## config.mk

```make
export PLATFORM = asap7
export DESIGN_NAME = div_flotante_flat
export DESIGN_NICKNAME = d
export VERILOG_FILES = /design/src/rtl/div_flotante_if.sv /design/src/rtl/div_flotante.sv /design/src/flat_wrapper.sv
export SDC_FILE = /design/constraint.sdc
export NUM_CORES = 1
export LEC_CHECK = 0
export BUFFER_PORTS_ARGS = -buffer_cell BUFx2_ASAP7_75t_R
export CORE_ASPECT_RATIO = 1.2
export CORE_MARGIN = 0.75
export CORE_UTILIZATION = 55
export CORNER = TC
export CTS_BUF_LIST = BUFx4_ASAP7_75t_R BUFx8_ASAP7_75t_R
export CTS_CLUSTER_SIZE = 20
export DETAILED_ROUTE_END_ITERATION = 10
export GPL_TIMING_DRIVEN = 0
export HOLD_SLACK_MARGIN = 8.0
export PLACE_DENSITY_LB_ADDON = 0.05
export SLEW_MARGIN = 20
export SYNTH_ARGS = -nofsm -noshare
export SYNTH_HDL_FRONTEND = slang
export SYNTH_SLANG_ARGS = --single-unit
```

## constraint.sdc

```tcl
# times in ps, capacitances in fF
create_clock -name clock -period 531 [get_ports clock]
set_clock_uncertainty 10 [all_clocks]
set_input_delay 53.1 -clock clock [delete_from_list [all_inputs] [get_ports clock]]
set_output_delay 53.1 -clock clock [all_outputs]
set_load 0.5 [all_outputs]
```

## src/rtl/div_flotante_if.sv

```systemverilog
// Operand/result handshake bundle for the 13-bit float divider.
// The master side supplies operands and accepts quotients; the divider is the slave side.
interface div_flotante_if #(
    parameter int NB_FLOAT = 13
);
    logic [NB_FLOAT-1:0] i_flotante_1;
    logic [NB_FLOAT-1:0] i_flotante_2;
    logic                i_valid;
    logic                o_ready;
    logic [NB_FLOAT-1:0] o_flotante;
    logic                o_valid;
    logic                i_ready;
    logic                o_ovf;
    logic                o_unf;
    logic                o_div_zero;

    modport master (
        output i_flotante_1, i_flotante_2, i_valid, i_ready,
        input  o_ready, o_flotante, o_valid, o_ovf, o_unf, o_div_zero
    );

    modport slave (
        input  i_flotante_1, i_flotante_2, i_valid, i_ready,
        output o_ready, o_flotante, o_valid, o_ovf, o_unf, o_div_zero
    );
endinterface

```

## src/rtl/div_flotante.sv

```systemverilog
// Iterative 13-bit float divider: restoring division, one quotient bit per clock.
// Fixed latency for every operand pair, truncating rounding, saturating on overflow.
module div_flotante #(
    parameter int NB_FLOAT = 13,
    parameter int NB_EXP   = 4,
    parameter int NB_MANT  = 8,
    parameter int BIAS     = 7
) (
    input logic            clock,
    input logic            i_rst_n,
    div_flotante_if.slave  bus
);
    localparam int NB_SIG = NB_MANT + 1;
    localparam int NB_Q   = NB_MANT + 2;
    localparam int NB_E   = NB_EXP + 3;
    localparam int NB_CNT = $clog2(NB_Q + 1);

    localparam logic signed [NB_E-1:0] BIAS_E  = NB_E'(BIAS);
    localparam logic signed [NB_E-1:0] EXP_MAX = NB_E'((1 << NB_EXP) - 1);
    localparam logic signed [NB_E-1:0] EXP_MIN = NB_E'(1);

    typedef enum logic [1:0] {IDLE, CALC, NORM, DONE} state_t;

    state_t              state;
    logic [NB_EXP-1:0]   exp_1;
    logic [NB_EXP-1:0]   exp_2;
    logic                zero_1;
    logic                zero_2;
    logic                sign;
    logic [NB_SIG-1:0]   divisor;
    logic [NB_SIG:0]     rem;
    logic [NB_Q-1:0]     quo;
    logic [NB_CNT-1:0]   count;
    logic [NB_FLOAT-1:0] result;
    logic                ovf;
    logic                unf;
    logic                div_zero;
    logic                valid;
    logic                ready;

    logic                    rem_ge;
    logic [NB_SIG:0]         rem_next;
    logic signed [NB_E-1:0]  exp_adj;
    logic signed [NB_E-1:0]  exp_res;
    logic [NB_MANT-1:0]      mant_res;
    logic [NB_FLOAT-1:0]     pack_val;
    logic                    pack_ovf;
    logic                    pack_unf;
    logic                    pack_dz;

    // Compare-then-shift keeps the first step's bit as the integer bit of the quotient.
    always_comb begin
        rem_ge   = (rem >= {1'b0, divisor});
        rem_next = rem_ge ? ((rem - {1'b0, divisor}) << 1) : (rem << 1);
    end

    always_comb begin
        pack_val = '0;
        pack_ovf = 1'b0;
        pack_unf = 1'b0;
        pack_dz  = 1'b0;
        exp_adj  = quo[NB_Q-1] ? BIAS_E : (BIAS_E - NB_E'(1));
        exp_res  = $signed({{(NB_E-NB_EXP){1'b0}}, exp_1})
                 - $signed({{(NB_E-NB_EXP){1'b0}}, exp_2})
                 + exp_adj;
        mant_res = quo[NB_Q-1] ? quo[NB_Q-2:1] : quo[NB_MANT-1:0];
        if (zero_2) begin
            pack_val = {sign, {(NB_FLOAT-1){1'b1}}};
            pack_dz  = 1'b1;
        end else if (zero_1) begin
            pack_val = '0;
        end else if (exp_res > EXP_MAX) begin
            pack_val = {sign, {(NB_FLOAT-1){1'b1}}};
            pack_ovf = 1'b1;
        end else if (exp_res < EXP_MIN) begin
            pack_val = '0;
            pack_unf = 1'b1;
        end else begin
            pack_val = {sign, exp_res[NB_EXP-1:0], mant_res};
        end
    end

    always_ff @(posedge clock) begin
        if (!i_rst_n) begin
            state    <= IDLE;
            ready    <= 1'b1;
            valid    <= 1'b0;
            result   <= '0;
            ovf      <= 1'b0;
            unf      <= 1'b0;
            div_zero <= 1'b0;
            exp_1    <= '0;
            exp_2    <= '0;
            zero_1   <= 1'b0;
            zero_2   <= 1'b0;
            sign     <= 1'b0;
            divisor  <= '0;
            rem      <= '0;
            quo      <= '0;
            count    <= '0;
        end else begin
            case (state)
                IDLE: begin
                    if (bus.i_valid && ready) begin
                        sign    <= bus.i_flotante_1[NB_FLOAT-1] ^ bus.i_flotante_2[NB_FLOAT-1];
                        exp_1   <= bus.i_flotante_1[NB_FLOAT-2 -: NB_EXP];
                        exp_2   <= bus.i_flotante_2[NB_FLOAT-2 -: NB_EXP];
                        zero_1  <= (bus.i_flotante_1[NB_FLOAT-2 -: NB_EXP] == '0);
                        zero_2  <= (bus.i_flotante_2[NB_FLOAT-2 -: NB_EXP] == '0);
                        rem     <= {2'b01, bus.i_flotante_1[NB_MANT-1:0]};
                        divisor <= {1'b1, bus.i_flotante_2[NB_MANT-1:0]};
                        quo     <= '0;
                        count   <= NB_CNT'(NB_Q);
                        ready   <= 1'b0;
                        state   <= CALC;
                    end
                end
                CALC: begin
                    rem   <= rem_next;
                    quo   <= {quo[NB_Q-2:0], rem_ge};
                    count <= count - NB_CNT'(1);
                    if (count == NB_CNT'(1)) begin
                        state <= NORM;
                    end
                end
                NORM: begin
                    result   <= pack_val;
                    ovf      <= pack_ovf;
                    unf      <= pack_unf;
                    div_zero <= pack_dz;
                    valid    <= 1'b1;
                    state    <= DONE;
                end
                DONE: begin
                    if (bus.i_ready) begin
                        valid    <= 1'b0;
                        ready    <= 1'b1;
                        ovf      <= 1'b0;
                        unf      <= 1'b0;
                        div_zero <= 1'b0;
                        state    <= IDLE;
                    end
                end
                default: begin
                    state <= IDLE;
                    ready <= 1'b1;
                    valid <= 1'b0;
                end
            endcase
        end
    end

    assign bus.o_ready    = ready;
    assign bus.o_valid    = valid;
    assign bus.o_flotante = result;
    assign bus.o_ovf      = ovf;
    assign bus.o_unf      = unf;
    assign bus.o_div_zero = div_zero;
endmodule

```

## src/flat_wrapper.sv

```systemverilog
// flat-port wrapper written by rule: the top's interface ports become plain ports
module div_flotante_flat 
#(
    parameter int NB_FLOAT = 13,
    parameter int NB_EXP   = 4,
    parameter int NB_MANT  = 8,
    parameter int BIAS     = 7
)
  (clock, i_rst_n, bus_i_flotante_1, bus_i_flotante_2, bus_i_valid, bus_i_ready, bus_o_ready, bus_o_flotante, bus_o_valid, bus_o_ovf, bus_o_unf, bus_o_div_zero);
  div_flotante_if #(.NB_FLOAT(NB_FLOAT)) bus_i ();
  input logic clock;
  input logic i_rst_n;
  input wire logic [$bits(bus_i.i_flotante_1)-1:0] bus_i_flotante_1;
  input wire logic [$bits(bus_i.i_flotante_2)-1:0] bus_i_flotante_2;
  input wire logic [$bits(bus_i.i_valid)-1:0] bus_i_valid;
  input wire logic [$bits(bus_i.i_ready)-1:0] bus_i_ready;
  output wire logic [$bits(bus_i.o_ready)-1:0] bus_o_ready;
  output wire logic [$bits(bus_i.o_flotante)-1:0] bus_o_flotante;
  output wire logic [$bits(bus_i.o_valid)-1:0] bus_o_valid;
  output wire logic [$bits(bus_i.o_ovf)-1:0] bus_o_ovf;
  output wire logic [$bits(bus_i.o_unf)-1:0] bus_o_unf;
  output wire logic [$bits(bus_i.o_div_zero)-1:0] bus_o_div_zero;
  assign bus_i.i_flotante_1 = bus_i_flotante_1;
  assign bus_i.i_flotante_2 = bus_i_flotante_2;
  assign bus_i.i_valid = bus_i_valid;
  assign bus_i.i_ready = bus_i_ready;
  assign bus_o_ready = bus_i.o_ready;
  assign bus_o_flotante = bus_i.o_flotante;
  assign bus_o_valid = bus_i.o_valid;
  assign bus_o_ovf = bus_i.o_ovf;
  assign bus_o_unf = bus_i.o_unf;
  assign bus_o_div_zero = bus_i.o_div_zero;
  div_flotante #(.NB_FLOAT(NB_FLOAT), .NB_EXP(NB_EXP), .NB_MANT(NB_MANT), .BIAS(BIAS)) u_core (.clock(clock), .i_rst_n(i_rst_n), .bus(bus_i));
endmodule
```

## asap7_excerpts/config.mk

```make
# From asap7/config.mk (excerpt)
# A value set with ?= is a default, which the design's own settings replace.
export DONT_USE_CELLS          = *x1p*_ASAP7* *xp*_ASAP7*
export DONT_USE_CELLS          += SDF* ICG*
export PLACE_DENSITY ?= 0.60
export MIN_ROUTING_LAYER       ?= M2
export MIN_CLK_ROUTING_LAYER   ?= M4
export MAX_ROUTING_LAYER       ?= M7
```

## asap7_excerpts/tech.lef

```lef
# From asap7/lef/asap7_tech_1x_201209.lef (excerpt)
LAYER M2
  TYPE ROUTING ;
  DIRECTION HORIZONTAL ;
  WIDTH 0.018 ;
  PITCH 0.045 0.036 ;
END M2
LAYER M3
  TYPE ROUTING ;
  DIRECTION VERTICAL ;
  PITCH 0.036 ;
  WIDTH 0.018 ;
END M3
LAYER M4
  TYPE ROUTING ;
  DIRECTION HORIZONTAL ;
  PITCH 0.048 ;
  WIDTH 0.024 ;
END M4
LAYER M5
  TYPE ROUTING ;
  DIRECTION VERTICAL ;
  PITCH 0.048 ;
  WIDTH 0.024 ;
END M5
LAYER M6
  TYPE ROUTING ;
  DIRECTION HORIZONTAL ;
  PITCH 0.064 ;
  WIDTH 0.032 ;
END M6
LAYER M7
  TYPE ROUTING ;
  DIRECTION VERTICAL ;
  PITCH 0.064 ;
  WIDTH 0.032 ;
  TYPE ROUTING ;
  DIRECTION VERTICAL ;
END M7
# From asap7/lef/asap7sc7p5t_28_R_1x_220121a.lef (excerpt)
SITE asap7sc7p5t
  CLASS CORE ;
  SIZE 0.054 BY 0.270 ;
END asap7sc7p5t
```

## asap7_excerpts/setRC.tcl

```tcl
# From asap7/setRC.tcl (excerpt)
# kohm/um and fF/um, for estimates until the routed wires are extracted.
set_layer_rc -layer M2 -resistance 4.62311E-02 -capacitance 1.84542E-01
set_layer_rc -layer M3 -resistance 3.63251E-02 -capacitance 1.53955E-01
set_layer_rc -layer M4 -resistance 2.03083E-02 -capacitance 1.89434E-01
set_layer_rc -layer M5 -resistance 1.93005E-02 -capacitance 1.71593E-01
set_layer_rc -layer M6 -resistance 1.18619E-02 -capacitance 1.76146E-01
set_layer_rc -layer M7 -resistance 1.25311E-02 -capacitance 1.47030E-01
set_wire_rc -signal -resistance 3.23151E-02 -capacitance 1.73323E-01
set_wire_rc -clock -resistance 5.13971E-02 -capacitance 1.44549E-01
```

## asap7_excerpts/cells.lib

```liberty
/* An excerpt, not the whole library; the values are those that the flow read. Cells: for some kinds
   of gate, the type with the most total area after synthesis (run 1). It also covers part of the
   worst setup path after synthesis (run 1). Delay tables are given for some arcs of that path, cut
   to the rows and columns near its slews and loads. Of an arc's conditions, only those that set its
   delay on the path are kept. The other tables are samples, cut to their first index points. Units
   and nominal conditions, the same in each file, are given once. Everything else is left out. */
/* asap7/lib/NLDM/asap7sc7p5t_AO_RVT_TT_nldm_211120.lib.gz */
library (asap7sc7p5t_AO_RVT_TT_nldm_211120) {
  delay_model : table_lookup;
  capacitive_load_unit (1,ff);
  leakage_power_unit : "1pW";
  time_unit : "1ps";
  voltage_unit : "1V";
  nom_temperature : 25;
  nom_voltage : 0.7;
  operating_conditions (PVT_0P7V_25C) {
    process : 1;
    temperature : 25;
    voltage : 0.7;
  }
  lu_table_template (delay_template_7x7_x1) {
    variable_1 : input_net_transition;
    variable_2 : total_output_net_capacitance;
  }
  cell (AO21x1_ASAP7_75t_R) {
    area : 0.08748;
    leakage_power () {
      value : 121.333;
    }
    pin (Y) {
      direction : output;
      function : "(A1 * A2) + (B)";
      timing () {
        related_pin : "A1";
        timing_sense : positive_unate;
        timing_type : combinational;
        cell_fall (delay_template_7x7_x1) {
          index_1 ("20, 40");
          index_2 ("0.72, 1.44");
          values ( \
            "24.4273, 27.4572", \
            "29.9196, 33.0527" \
          );
        }
      }
    }
    pin (A1) {
      direction : input;
      capacitance : 0.556025;
    }
    pin (A2) {
      direction : input;
      capacitance : 0.57002;
    }
    pin (B) {
      direction : input;
      capacitance : 0.570737;
    }
  }
}
/* asap7/lib/NLDM/asap7sc7p5t_INVBUF_RVT_TT_nldm_220122.lib.gz */
library (asap7sc7p5t_INVBUF_RVT_TT_nldm_211120) {
  cell (INVx1_ASAP7_75t_R) {
    area : 0.04374;
    leakage_power () {
      value : 51.1588;
    }
    pin (Y) {
      direction : output;
      function : "!A";
    }
    pin (A) {
      direction : input;
      capacitance : 0.619928;
    }
  }
}
/* asap7/lib/NLDM/asap7sc7p5t_OA_RVT_TT_nldm_211120.lib.gz */
library (asap7sc7p5t_OA_RVT_TT_nldm_211120) {
  cell (OA211x2_ASAP7_75t_R) {
    area : 0.11664;
    leakage_power () {
      value : 158.446;
    }
    pin (Y) {
      direction : output;
      function : "(A1 * B * C) + (A2 * B * C)";
    }
    pin (A1) {
      direction : input;
      capacitance : 0.488092;
    }
    pin (A2) {
      direction : input;
      capacitance : 0.516908;
    }
    pin (B) {
      direction : input;
      capacitance : 0.393812;
    }
    pin (C) {
      direction : input;
      capacitance : 0.404454;
    }
  }
}
/* asap7/lib/NLDM/asap7sc7p5t_SEQ_RVT_TT_nldm_220123.lib */
library (asap7sc7p5t_SEQ_RVT_TT_nldm_220123) {
  power_lut_template (passive_power_template_7x1) {
    variable_1 : input_transition_time;
  }
  cell (DFFHQNx1_ASAP7_75t_R) {
    area : 0.2916;
    leakage_power () {
      value : 229.737;
    }
    pin (QN) {
      direction : output;
      function : "IQN";
    }
    pin (CLK) {
      direction : input;
      capacitance : 0.474736;
      internal_power () {
        when : "(!D * !QN)";
        fall_power (passive_power_template_7x1) {
          index_1 ("5, 10");
          values ( \
            "0.573837, 0.570405" \
          );
        }
      }
    }
    pin (D) {
      direction : input;
      capacitance : 0.558822;
    }
    ff (IQN,IQNN) {
      clocked_on : "CLK";
      next_state : "!D";
    }
  }
}
/* asap7/lib/NLDM/asap7sc7p5t_SIMPLE_RVT_TT_nldm_211120.lib.gz */
library (asap7sc7p5t_SIMPLE_RVT_TT_nldm_211120) {
  lu_table_template (delay_template_7x7_x1) {
    variable_1 : input_net_transition;
    variable_2 : total_output_net_capacitance;
  }
  cell (AND2x2_ASAP7_75t_R) {
    area : 0.08748;
    leakage_power () {
      value : 149.786;
    }
    pin (Y) {
      direction : output;
      function : "(A * B)";
    }
    pin (A) {
      direction : input;
      capacitance : 0.483326;
    }
    pin (B) {
      direction : input;
      capacitance : 0.526322;
    }
  }
  cell (AND3x1_ASAP7_75t_R) {
    area : 0.08748;
    pin (Y) {
      direction : output;
      function : "(A * B * C)";
      timing () {
        related_pin : "A";
        timing_sense : positive_unate;
        timing_type : combinational;
        cell_rise (delay_template_7x7_x1) {
          index_1 ("40, 80");
          index_2 ("1.44, 2.88, 5.76");
          values ( \
            "34.7693, 41.3084, 53.1461", \
            "41.366, 47.9587, 60.032" \
          );
        }
      }
    }
    pin (A) {
      direction : input;
      capacitance : 0.589755;
    }
    pin (B) {
      direction : input;
      capacitance : 0.553015;
    }
    pin (C) {
      direction : input;
      capacitance : 0.55229;
    }
  }
  cell (MAJx2_ASAP7_75t_R) {
    area : 0.13122;
    pin (Y) {
      direction : output;
      function : "(A * B) + (A * C) + (B * C)";
      timing () {
        related_pin : "C";
        timing_sense : positive_unate;
        timing_type : combinational;
        when : "(!A * B)";
        cell_fall (delay_template_7x7_x1) {
          index_1 ("10, 20");
          index_2 ("1.44, 2.88");
          values ( \
            "28.7274, 32.2831", \
            "31.6061, 35.1627" \
          );
        }
      }
    }
    pin (A) {
      direction : input;
      capacitance : 0.597618;
    }
    pin (B) {
      direction : input;
      capacitance : 1.12771;
    }
    pin (C) {
      direction : input;
      capacitance : 0.95901;
    }
  }
  cell (NOR2x1_ASAP7_75t_R) {
    area : 0.08748;
    pin (Y) {
      direction : output;
      function : "(!A * !B)";
      timing () {
        related_pin : "B";
        timing_sense : negative_unate;
        timing_type : combinational;
        cell_fall (delay_template_7x7_x1) {
          index_1 ("20, 40");
          index_2 ("0.72, 1.44");
          values ( \
            "11.6821, 14.8341", \
            "15.2783, 19.5744" \
          );
        }
      }
    }
    pin (A) {
      direction : input;
      capacitance : 1.00136;
    }
    pin (B) {
      direction : input;
      capacitance : 1.01718;
    }
  }
}
```

==> The excerpt's cells in the synthesized netlist (run 1) <==
{ "synth_cell_usage": {"columns": ["cell_type", "n", "area_um2"], "rows": [
  ["DFFHQNx1", 64, 18.662],
  ["AO21x1", 49, 4.287],
  ["OA211x2", 30, 3.499],
  ["AND2x2", 30, 2.624],
  ["INVx1", 50, 2.187],
  ["NOR2x1", 8, 0.700],
  ["AND3x1", 7, 0.612],
  ["MAJx2", 3, 0.394],
  ["other types (25)", 182, 20.529],
  ["all cells", 423, 53.494]
]} }

==> Slew, load and delay along the worst setup path after synthesis (run 1) <==
No wires, ideal clock.
{ "synth_path_start": {"path_type": "flip-flop to flip-flop", "launch_clk_at_ps": 0.0} }
{ "synth_arcs": {"columns": ["cell_type", "pins", "edges", "input_transition_ps", "load_cap_fF", "cell_delay_ps", "out_arrival_ps"], "rows": [
  ["DFFHQNx1", "CLK to QN", "rise to rise", 0.0, 1.56, 50.7, 50.7],
  ["INVx1", "A to Y", "rise to fall", 25.8, 1.01, 12.5, 63.2],
  ["AND2x2", "B to Y", "fall to fall", 13.3, 1.58, 22.2, 85.4],
  ["MAJx2", "C to Y", "fall to fall", 11.0, 0.96, 27.8, 113.2],
  ["MAJx2", "C to Y", "fall to fall", 10.8, 1.49, 29.1, 142.3],
  ["FAx1", "CI to SN", "fall to rise", 12.9, 2.17, 62.5, 204.9],
  ["AND3x1", "A to Y", "rise to rise", 72.4, 1.58, 40.8, 245.7],
  ["NOR2x1", "B to Y", "rise to fall", 21.4, 1.08, 13.6, 259.2],
  ["BUFx2", "A to Y", "fall to fall", 16.4, 5.47, 30.2, 289.4],
  ["AO21x1", "A1 to Y", "fall to fall", 22.8, 1.11, 26.8, 316.3],
  ["AOI21x1", "A1 to Y", "fall to rise", 12.6, 0.56, 10.9, 327.1]
]} }
{ "synth_capture": {"arrival_time_ps": 327.1, "required_time_ps": 499.5, "path_slack_ps": 172.4} }

==> results of run 1 <==
[sequential cells by signal (all words and copies together) (netlist names)]
register	cells
u_core.bus.o_ovf	1
u_core.state	2
u_core.exp_1	4
u_core.quo	10
u_core.bus.o_div_zero	1
u_core.divisor	9
u_core.sign	1
u_core.bus.o_unf	1
u_core.zero_2	1
u_core.bus.o_ready	1
u_core.count	4
u_core.rem	10
u_core.bus.o_flotante	13
u_core.zero_1	1
u_core.exp_2	4
u_core.bus.o_valid	1
[worst reg2reg max path, stage delays in order, from the launching register on]
cell      delay [ps]
DFFHQNx1          64
AND2x2            31
INVx1             13
FAx1              86
OA21x2            42
NAND2x1           14
AND3x1            31
NOR2x1            14
BUFx2             32
AO21x1            30
AOI21x1           12
[metrics by stage]
stage / util / total power, W / std cells
after floorplan: - / 0.000459 / 423
after global placement: 0.627 / 0.000495 / 548
after detailed placement: 0.627 / 0.000497 / 548
after CTS: 0.646 / 0.000601 / 564
after global routing: 0.648 / 0.000621 / 567
final: 0.648 / 0.000601 / 567
[layer usage]
metal | global-route usage | part of all wire | wire length [um] | up-vias
M5 | 0.0336 | 0.023 | 24 | 0
M7 | 0 | 0 | 0 | -
M2 | 0.211 | 0.38 | 388 | 2083
M4 | 0.0273 | 0.070 | 72 | 34
M3 | 0.223 | 0.52 | 537 | 170
M6 | 0 | 0 | 0 | 0
M1 | - | - | - | 1582
[power by group through the flow]
stage	logic [W]	registers (W)	clock network [W]
floorplan	0.000250	0.000209	0
global placement	0.000283	0.000212	0
detailed placement	0.000285	0.000212	0
CTS	0.000286	0.000206	0.000109
global route	0.000299	0.000208	0.000114
finish	0.000286	0.000206	0.000108
[logic make-up (layout without fill, tap and decap cells)]
group                    Yosys count  after routing  synth area share
flip-flops                        64             64             0.349
buffers and inverters             72            138            0.0706
XOR/XNOR                          19             19            0.0583
AND/OR/NAND/NOR                  103            103             0.177
AO/OA/AOI/OAI                    159            159             0.327
adder cells (fa/ha/maj)            6              6            0.0188
[layout make-up]
| class | instances | area (um^2) |
|---|---|---|
| plain buffers | 21 | 1.53 |
| fillers | 558 | 33.2 |
| multi-input cells | 287 | 31.1 |
| well taps | 78 | 2.27 |
| repair buffers | 50 | 3.65 |
| clock inverters | 2 | 0.146 |
| clock buffers | 14 | 1.65 |
| flip-flops and latches | 64 | 18.7 |
| inverters | 51 | 2.25 |
[Yosys cell counts (all sizes together)]
cell type  instances
NOR3               1
AO32               1
NOR2               8
MAJ                3
OAI21              9
DFFHQN            64
XOR2               4
OA221              1
OR2               13
AND3               7
OR4                4
OR5                2
AOI21             16
AND4               9
OA21              31
OR3                7
NAND3              1
XNOR2             15
AO221              3
AO21              49
BUF               21
NAND2             20
FA                 3
AND2              30
AOI221             2
INV               51
OA211             30
OAI22             12
AND5               1
AO22               5
[repair_timing]
action                                 4_1_cts  5_1_grt
setup buffers                                0        0
endpoints found under the hold margin        0        3
hold buffers                                 0        3
[worst paths after layout]
path                            cells past startpoint  slack, ps                                   from                                    end
worst max-delay path                               10        139           u_core.exp_1[0]$_SDFFE_PN0P_  u_core.bus.o_flotante[5]$_SDFFE_PN0P_
worst min-delay path                                3         11                    bus_i_flotante_1[2]             u_core.rem[2]$_SDFFE_PN0P_
worst max register to register                     10        139           u_core.exp_1[0]$_SDFFE_PN0P_  u_core.bus.o_flotante[5]$_SDFFE_PN0P_
worst min register to register                      2         56  u_core.bus.o_flotante[7]$_SDFFE_PN0P_  u_core.bus.o_flotante[7]$_SDFFE_PN0P_
==> qor.csv, run 1 <==
stage,metric,value,unit
clocking,clock_latency,63,ps
placed_design,dp_slack,143,ps
yosys,syn-cell-area,53.5,um^2
hold_path,min_path_type,primary input to flip-flop,
power,power_switching,0.000219,W
grt,track_usage,0.102,
clocking,clk_pin_slew_worst_paths,21,ps
power,pwr-share-comb,0.477,
timing,fin_crit_sh,0.739,
timing,hold_viol,0,
yosys,synth_nets,456,
finish,final_common_cell,BUFx2,
clocking,htreeDepth,3,
die,core_area,94.4,um^2
yosys,synth_top_area_share,0.349,
placed_design,placed_cell_area,59.2,um^2
timing,relSlewSlack,0.686,
critical_path,cp.arrival,431,ps
die,die_h,12.3,um
yosys,syn_inst,423,
die,die-width,10.5,um
critical_path,crit_path_max_incr_delay,85,ps
grt,grt_max_degree,11,
routing,wire_per_inst,1.80,um
die,dieArea,129,um^2
clocking,tritoncts,built,
critical_path,crit_family,simple AND/OR/NAND/NOR gates,
grt,grt_overflow,0,
finish,nets,517,
power,pwr-share-clk,0.180,
finish,design_area,61.2,um^2
job,maxCapViolations,0,
routing,first_iter_violations,106,
power,swShare,0.364,
timing,timing.hold.ws,11.4,ps
placed_design,gp_routability_congestion,0.546,
timing,fin_ws,139,ps
timing,grt_setup_unrepaired,no,
finish,num_antenna_cells,0,
finish,drive_gt1_frac,0.434,
grt,grt_pass1_vias,3701,
critical_path,crit_chain,"AND2x2, INVx1, FAx1, OA21x2, NAND2x1, AND3x1, NOR2x1, BUFx2, AO21x1, AOI21x1",
critical_path,critPathKind,flip-flop to flip-flop,
power,irDropWorstVdd,0.00277,V
power,seq_power_share,0.343,
yosys,post-synth-top-area-cell,DFFHQNx1,
critical_path,required,569,ps
grt,grt_pass1_wl,1680,um
power,cellPowerDensity,9820,mW/mm^2
yosys,ys_seq_area_frac,0.349,
yosys,yosys_warnings,1,
timing,fin_tns_setup,0,ps
timing,post-route-min-period,392,ps
routing,firstDrtPassIters,4,
placed_design,dp_hpwl,796,um
yosys,synth_cell_type_count,33,
die,start_util,0.567,
finish,layout_common_cells,"BUFx2, DFFHQNx1, INVx1",
routing,antenna_left,0,
clocking,clockBufferDepth,2,
routing,post-route-drc-count,0,
timing,setup_viol,0,
clocking,cts_made_buffers,9,
routing,avgViaCountPerCell,6.82,
critical_path,cp.buffers_inverters,2,
critical_path,endpoint_kind,flip-flop,
critical_path,crit_fanout,10,
clocking,cts_resized,0,
timing,tightest_slew,100,ps
clocking,cts_root_buf,BUFx4,
power,p_leak,53.4,nW
timing,finalMaxSlewViolations,0,
timing,fmax,2.55,GHz
clocking,clock_sinks,64,
die,ios,48,
finish,area_growth,14.4,%
outcome,status,"finished, final reports clean",
placed_design,port_buffers,47,
routing,via_count,3869,
critical_path,critPathLaunchType,flip-flop,
yosys,ys_seq_elements,64,
critical_path,cpMaxStageDelayCell,FAx1,
yosys,synthTopCellsByArea,"DFFHQNx1, AO21x1, OA211x2",
die,num_rows,39,
yosys,avgSynthCellArea,0.126,um^2
power,internal-power,0.000382,W
routing,routed_wl,1020,um
(Power assumes the default switching activity.)
==> inputs of run 2 (changes only) <==
clock period = 390 ps   (was 531 ps; I/O delays follow)
==> run 2 against run 1 <==
  * Power up 37%
  * Critical path depth unchanged
  * Count of clock-buffer cells in the layout unchanged
  * Non-clock buffer count up 11
  * Core utilization up 0.88 points
==> qor.csv, run 2 (same netlist as run 1, synthesis figures left out) <==
stage,metric,value,unit
timing,tightest_slew,82.3,ps
clocking,tritoncts,built,
timing,fin_ws,18.4,ps
power,irDropWorstVdd,0.00377,V
grt,grt_overflow,0,
routing,via_count,3935,
routing,post-route-drc-count,0,
power,finalPower,0.000825,W
placed_design,gp_routability_congestion,0.546,
critical_path,critPathLaunchType,flip-flop,
hold_path,min_path_type,primary input to flip-flop,
placed_design,dp_hpwl,796,um
finish,final_common_cell,BUFx2,
clocking,cts_root_buf,BUFx4,
power,power_switching,0.000299,W
timing,relSlewSlack,0.743,
placed_design,port_buffers,47,
hold_path,min_from,bus_i_flotante_1[9],
critical_path,cp.arrival,418,ps
timing,fmax,2.69,GHz
finish,drive_gt1_frac,0.446,
job,maxCapViolations,0,
critical_path,required,436,ps
critical_path,cpMaxStageDelayCell,DFFHQNx1,
die,num_rows,39,
timing,grt_setup_unrepaired,no,
timing,setup_viol,0,
grt,grt_pass1_vias,3747,
finish,nets,528,
finish,fin_util,0.657,
critical_path,crit_fanout,10,
power,p_leak,54.2,nW
clocking,clockBufferDepth,2,
die,ios,48,
critical_path,r2r_start,u_core.exp_1[0]$_SDFFE_PN0P_,
critical_path,cp-startpoint,u_core.exp_1[0]$_SDFFE_PN0P_,
power,cellPowerDensity,13300,mW/mm^2
power,pwr-share-comb,0.481,
critical_path,crit_chain,"AND2x2, MAJx2, MAJx2, FAx1, BUFx3, AOI21x1, OA21x2, BUFx2, AO21x1, AOI21x1",
clocking,cts_resized,0,
routing,firstDrtPassIters,4,
timing,fin_tns_setup,0,ps
power,seq_power_share,0.340,
critical_path,critPathKind,flip-flop to flip-flop,
finish,area_growth,16.0,%
timing,post-route-min-period,372,ps
grt,track_usage,0.103,
clocking,clock_latency,63,ps
die,core_area,94.4,um^2
routing,routed_wl,1030,um
critical_path,cp.buffers_inverters,2,
finish,num_antenna_cells,0,
outcome,status,"finished, final reports clean",
timing,fin_crit_sh,0.953,
finish,largest_reg_flops,13,
finish,layout_common_cells,"BUFx2, DFFHQNx1, INVx1",
routing,antenna_left,0,
critical_path,endpoint_kind,flip-flop,
power,pwr-share-clk,0.179,
die,start_util,0.567,
clocking,clk_pin_slew_worst_paths,21,ps
finish,layout.cells.non_filler,578,
power,swShare,0.363,
critical_path,crit_path_max_incr_delay,63,ps
die,dieArea,129,um^2
routing,avgViaCountPerCell,6.81,
clocking,htreeDepth,3,
timing,finalMaxSlewViolations,0,
die,die_h,12.3,um
placed_design,dp_slack,2.37,ps
routing,first_iter_violations,120,
clocking,cts_made_buffers,9,
placed_design,place_inst,548,
timing,hold_viol,0,
routing,wire_per_inst,1.78,um
critical_path,crit_family,adder cells,
clocking,clock_sinks,64,
grt,grt_max_degree,11,
grt,grt_pass1_wl,1690,um
power,internal-power,0.000526,W
die,die-width,10.5,um
[run 2: cell count changes in the layout (fill, tap and decap cells not counted)]
cell / delta
BUFx3: +2
BUFx2: +9
[run 2: final cells by class]
type / count / area [um^2]
Timing Repair Buffer: 61 / 4.48
Tap cell: 78 / 2.27
Sequential cell: 64 / 18.7
Inverter: 51 / 2.25
Fill cell: 552 / 32.4
Clock buffer: 14 / 1.65
Clock inverter: 2 / 0.146
Buffer: 21 / 1.53
Multi-Input combinational cell: 287 / 31.1
[run 2: stage by stage]
| step | hold WS (ps) | cell area [um^2] |
|---|---|---|
| global route | 8.49 | 62.0 |
| floorplan | 43.6 | 53.5 |
| detailed placement | 55.7 | 59.2 |
| CTS | 8.68 | 61.7 |
| finish | 10.0 | 62.0 |
| global placement | 55.6 | 59.2 |
[run 2: worst paths after layout]
check	end	slack, ps	cells past startpoint
worst max-delay path	u_core.bus.o_flotante[3]$_SDFFE_PN0P_	18	10
worst min register to register	u_core.bus.o_flotante[7]$_SDFFE_PN0P_	56	2
worst max register to register	u_core.bus.o_flotante[3]$_SDFFE_PN0P_	18	10
worst min-delay path	u_core.zero_1$_SDFFE_PN0P_	10	4
[run 2: repair_timing]
item                       CTS  global route
setup endpoints to repair    0            11
hold buffers                10             2
hold endpoints to repair    11             2
setup buffers                0             2
[run 2: power by group through the flow]
stage / Combinational [W] / Clock [W] / Sequential (W)
floorplan: 0.000341 / 0 / 0.000285
global placement: 0.000385 / 0 / 0.000289
detailed placement: 0.000388 / 0 / 0.000289
CTS: 0.000391 / 0.000148 / 0.000281
global route: 0.000414 / 0.000156 / 0.000283
finish: 0.000396 / 0.000148 / 0.000281
[run 2: metal layers]
| metal | up-vias | GRT usage | share of wire | routed length, um |
|---|---|---|---|---|
| M3 | 189 | 0.225 | 0.53 | 543 |
| M2 | 2107 | 0.213 | 0.37 | 385 |
| M5 | 2 | 0.0329 | 0.019 | 20 |
| M6 | 2 | 0 | 0 | 0 |
| M4 | 31 | 0.0267 | 0.074 | 76 |
| M7 | - | 0 | 0.0019 | 2 |
| M1 | 1604 | - | - | - |
[run 2: worst register-to-register path, stage delays in order (launching register included)]
cell and delay (ps):
DFFHQNx1 63, AND2x2 31, MAJx2 28, MAJx2 30, FAx1 63, BUFx3 27
AOI21x1 14, OA21x2 28, BUFx2 33, AO21x1 26, AOI21x1 11
==> inputs of run 3 (changes only) <==
ABC_AREA = 1   (was not set)
==> run 3 against run 2 <==
  * Combinational power rose by 29%
  * Area after synthesis increased by 4.9%
  * Sequential power about the same
  * Core utilization rose by 1.3 points
  * Die area grew 4.3%
  * Power rose by 13%
  * First-iteration DRC count decreased by 71%
  * Final cell count is 12% higher
  * Flip-flop and latch count unchanged
  * Non-clock buffer count is 33 higher
  * Critical path type unchanged
  * Via count is 5.0% higher
  * Clock power fell by 5%
==> qor.csv, run 3 <==
stage,metric,value,unit
placed_design,gp_routability_congestion,0.545,
yosys,yosys.area_share.simple,0.173,
clocking,clk_pin_slew_worst_paths,22,ps
critical_path,reg2reg_slack,17,ps
die,core_area,99.1,um^2
grt,grt_max_degree,11,
finish,drive_gt1_frac,0.399,
grt,grt_pass1_vias,3954,
finish,layout_common_cells,"BUFx2, INVx1, DFFHQNx1",
critical_path,r2r_start,u_core.rem[0]$_SDFFE_PN0P_,
grt,grt_pass1_wl,1760,um
timing,finalMaxSlewViolations,0,
clocking,htreeDepth,3,
grt,track_usage,0.102,
routing,avgViaCountPerCell,6.38,
finish,final.fill_count,544,
timing,post-route-min-period,373,ps
timing,setup_viol,0,
routing,wire_per_inst,1.66,um
die,num_rows,40,
clocking,tritoncts,built,
yosys,avgSynthCellArea,0.121,um^2
power,irDropWorstVdd,0.00428,V
yosys,synthTopCellsByArea,"DFFHQNx1, AOI21x1, AO21x1",
critical_path,cp.arrival,411,ps
timing,grt_setup_unrepaired,no,
routing,antenna_left,0,
finish,final_common_cell,BUFx2,
yosys,synthAdderAreaFrac,0.0179,
critical_path,critPathKind,flip-flop to flip-flop,
routing,via_count,4131,
yosys,synthXorXnorAreaFrac,0.0574,
routing,first_iter_violations,35,
clocking,cts_made_buffers,9,
routing,wl_m4,57,um
finish,largest_reg_flops,13,
hold_path,min_from,bus_i_ready,
die,die_h,12.6,um
critical_path,crit_fanout,10,
timing,fin_crit_sh,0.955,
timing,relSlewSlack,0.696,
clocking,clock_sinks,64,
yosys,synth_common_cells,"INVx1, DFFHQNx1, AO21x1, AOI21x1, NAND2x1",
yosys,ys_seq_elements,64,
job,maxCapViolations,0,
outcome,status,"finished, final reports clean",
yosys,post-synth-top-area-cell,DFFHQNx1,
power,seq_power_share,0.304,
power,power_switching,0.000380,W
finish,nets,595,
routing,dr_wl_m3,573,um
yosys,yosys_warnings,1,
timing,fin_tns_setup,0,ps
clocking,clock_latency,62,ps
yosys,async_flop_share,0,
timing,hold_viol,0,
routing,wl_m2,411,um
timing,tightest_slew,97.1,ps
clocking,cts_resized,0,
timing,fmax,2.68,GHz
critical_path,critPathLaunchType,flip-flop,
yosys,syn_inst,464,
yosys,ys.flop_type,DFFHQNx1,
critical_path,required,429,ps
die,dieArea,135,um^2
power,internal-power,0.000555,W
die,die-width,10.7,um
routing,routed_wl,1080,um
critical_path,cp-startpoint,u_core.rem[0]$_SDFFE_PN0P_,
yosys,synth_top_area_share,0.333,
power,pwr-share-clk,0.149,
finish,area_growth,18.4,%
clocking,clockBufferDepth,2,
yosys,ys_seq_area_frac,0.333,
routing,post-route-drc-count,0,
power,p_leak,57.5,nW
grt,grt_overflow,0,
die,ios,48,
die,start_util,0.566,
yosys,synth_comb_area_leader,compound AO/OA/AOI/OAI gates,
finish,fin_util,0.670,
critical_path,endpoint_kind,flip-flop,
clocking,cts_root_buf,BUFx4,
power,swShare,0.406,
power,finalPower,0.000935,W
yosys,synth_nets,497,
power,pwr-share-comb,0.546,
hold_path,min_path_type,primary input to flip-flop,
placed_design,port_buffers,47,
finish,num_antenna_cells,0,
power,cellPowerDensity,14100,mW/mm^2
placed_design,dp_hpwl,801,um
yosys,synth_compound_area_frac,0.320,
routing,firstDrtPassIters,3,
yosys,syn-cell-area,56.1,um^2
yosys,synth_cell_type_count,31,
clocking,postCtsSetupBuffers,0,
yosys,synth.most_common_cell,INVx1,
-- run 3: power by group through the flow --
stage | clock, W | sequential [W] | combinational [W]
after global routing | 0.000147 | 0.000287 | 0.000536
after detailed placement | 0 | 0.000293 | 0.000505
after floorplan | 0 | 0.000290 | 0.000444
final | 0.000140 | 0.000284 | 0.000511
after global placement | 0 | 0.000292 | 0.000501
after CTS | 0.000141 | 0.000285 | 0.000512
-- run 3: logic make-up (layout without fill, tap and decap cells) --
group	after synthesis	after routing
AO/OA/AOI/OAI	167	167
AND/OR/NAND/NOR	106	106
buffers and inverters	101	204
flip-flops	64	64
XOR/XNOR	20	20
adder cells (fa/ha/maj)	6	6
-- run 3: worst max-delay path: stages, from the launching register on --
cell and delay (ps):
DFFHQNx1 70, INVx1 22, NOR2x1 22, FAx1 41, AND2x4 28, OAI21x1 16
OAI21x1 21, AOI21x1 39, BUFx6f 41, AOI21x1 17, OAI21x1 15, AOI21x1 13
-- run 3: stage by stage --
step                      worst slack [ps]  instances  instance area, um^2  hold slack, ps
after floorplan                       42.1        464                 56.1            38.6
final                                 17.4        647                 66.5            14.1
after CTS                             16.5        647                 66.5            12.4
after global placement                19.8        591                 61.9            53.3
after detailed placement              16.8        591                 61.9            54.5
after global routing                 0.766        647                 66.5            11.2
-- run 3: timing repair --
item / in CTS / in global routing
hold endpoints to repair: 24 / 0
hold buffers: 40 / 0
setup endpoints to repair: 0 / 1
-- run 3: metal layers --
| metal | vias up | share of wire | global-route usage |
|---|---|---|---|
| M1 | 1708 | - | - |
| M2 | 2196 | 0.38 | 0.224 |
| M3 | 180 | 0.53 | 0.218 |
| M4 | 45 | 0.053 | 0.0162 |
| M5 | 2 | 0.031 | 0.0350 |
| M6 | 0 | 0 | 0 |
| M7 | - | 0 | 0 |
-- run 3: final timing paths --
check                                                         endpoint  cells past startpoint
worst min register to register  u_core.bus.o_flotante[12]$_SDFFE_PN0P_                      3
worst max-delay path                        u_core.rem[9]$_SDFFE_PN0P_                     11
worst min-delay path                      u_core.state[0]$_SDFFE_PN0P_                      4
worst max register to register              u_core.rem[9]$_SDFFE_PN0P_                     11
-- run 3: final cells by class --
| type | count | area [um^2] | area share |
|---|---|---|---|
| Tap cell | 80 | 2.33 | 0.0351 |
| Timing Repair Buffer | 87 | 6.34 | 0.0954 |
| Sequential cell | 64 | 18.7 | 0.281 |
| Multi-Input combinational cell | 299 | 31.9 | 0.480 |
| Buffer | 28 | 2.32 | 0.0349 |
| Inverter | 73 | 3.25 | 0.0489 |
| Clock buffer | 13 | 1.47 | 0.0222 |
| Clock inverter | 3 | 0.190 | 0.00285 |
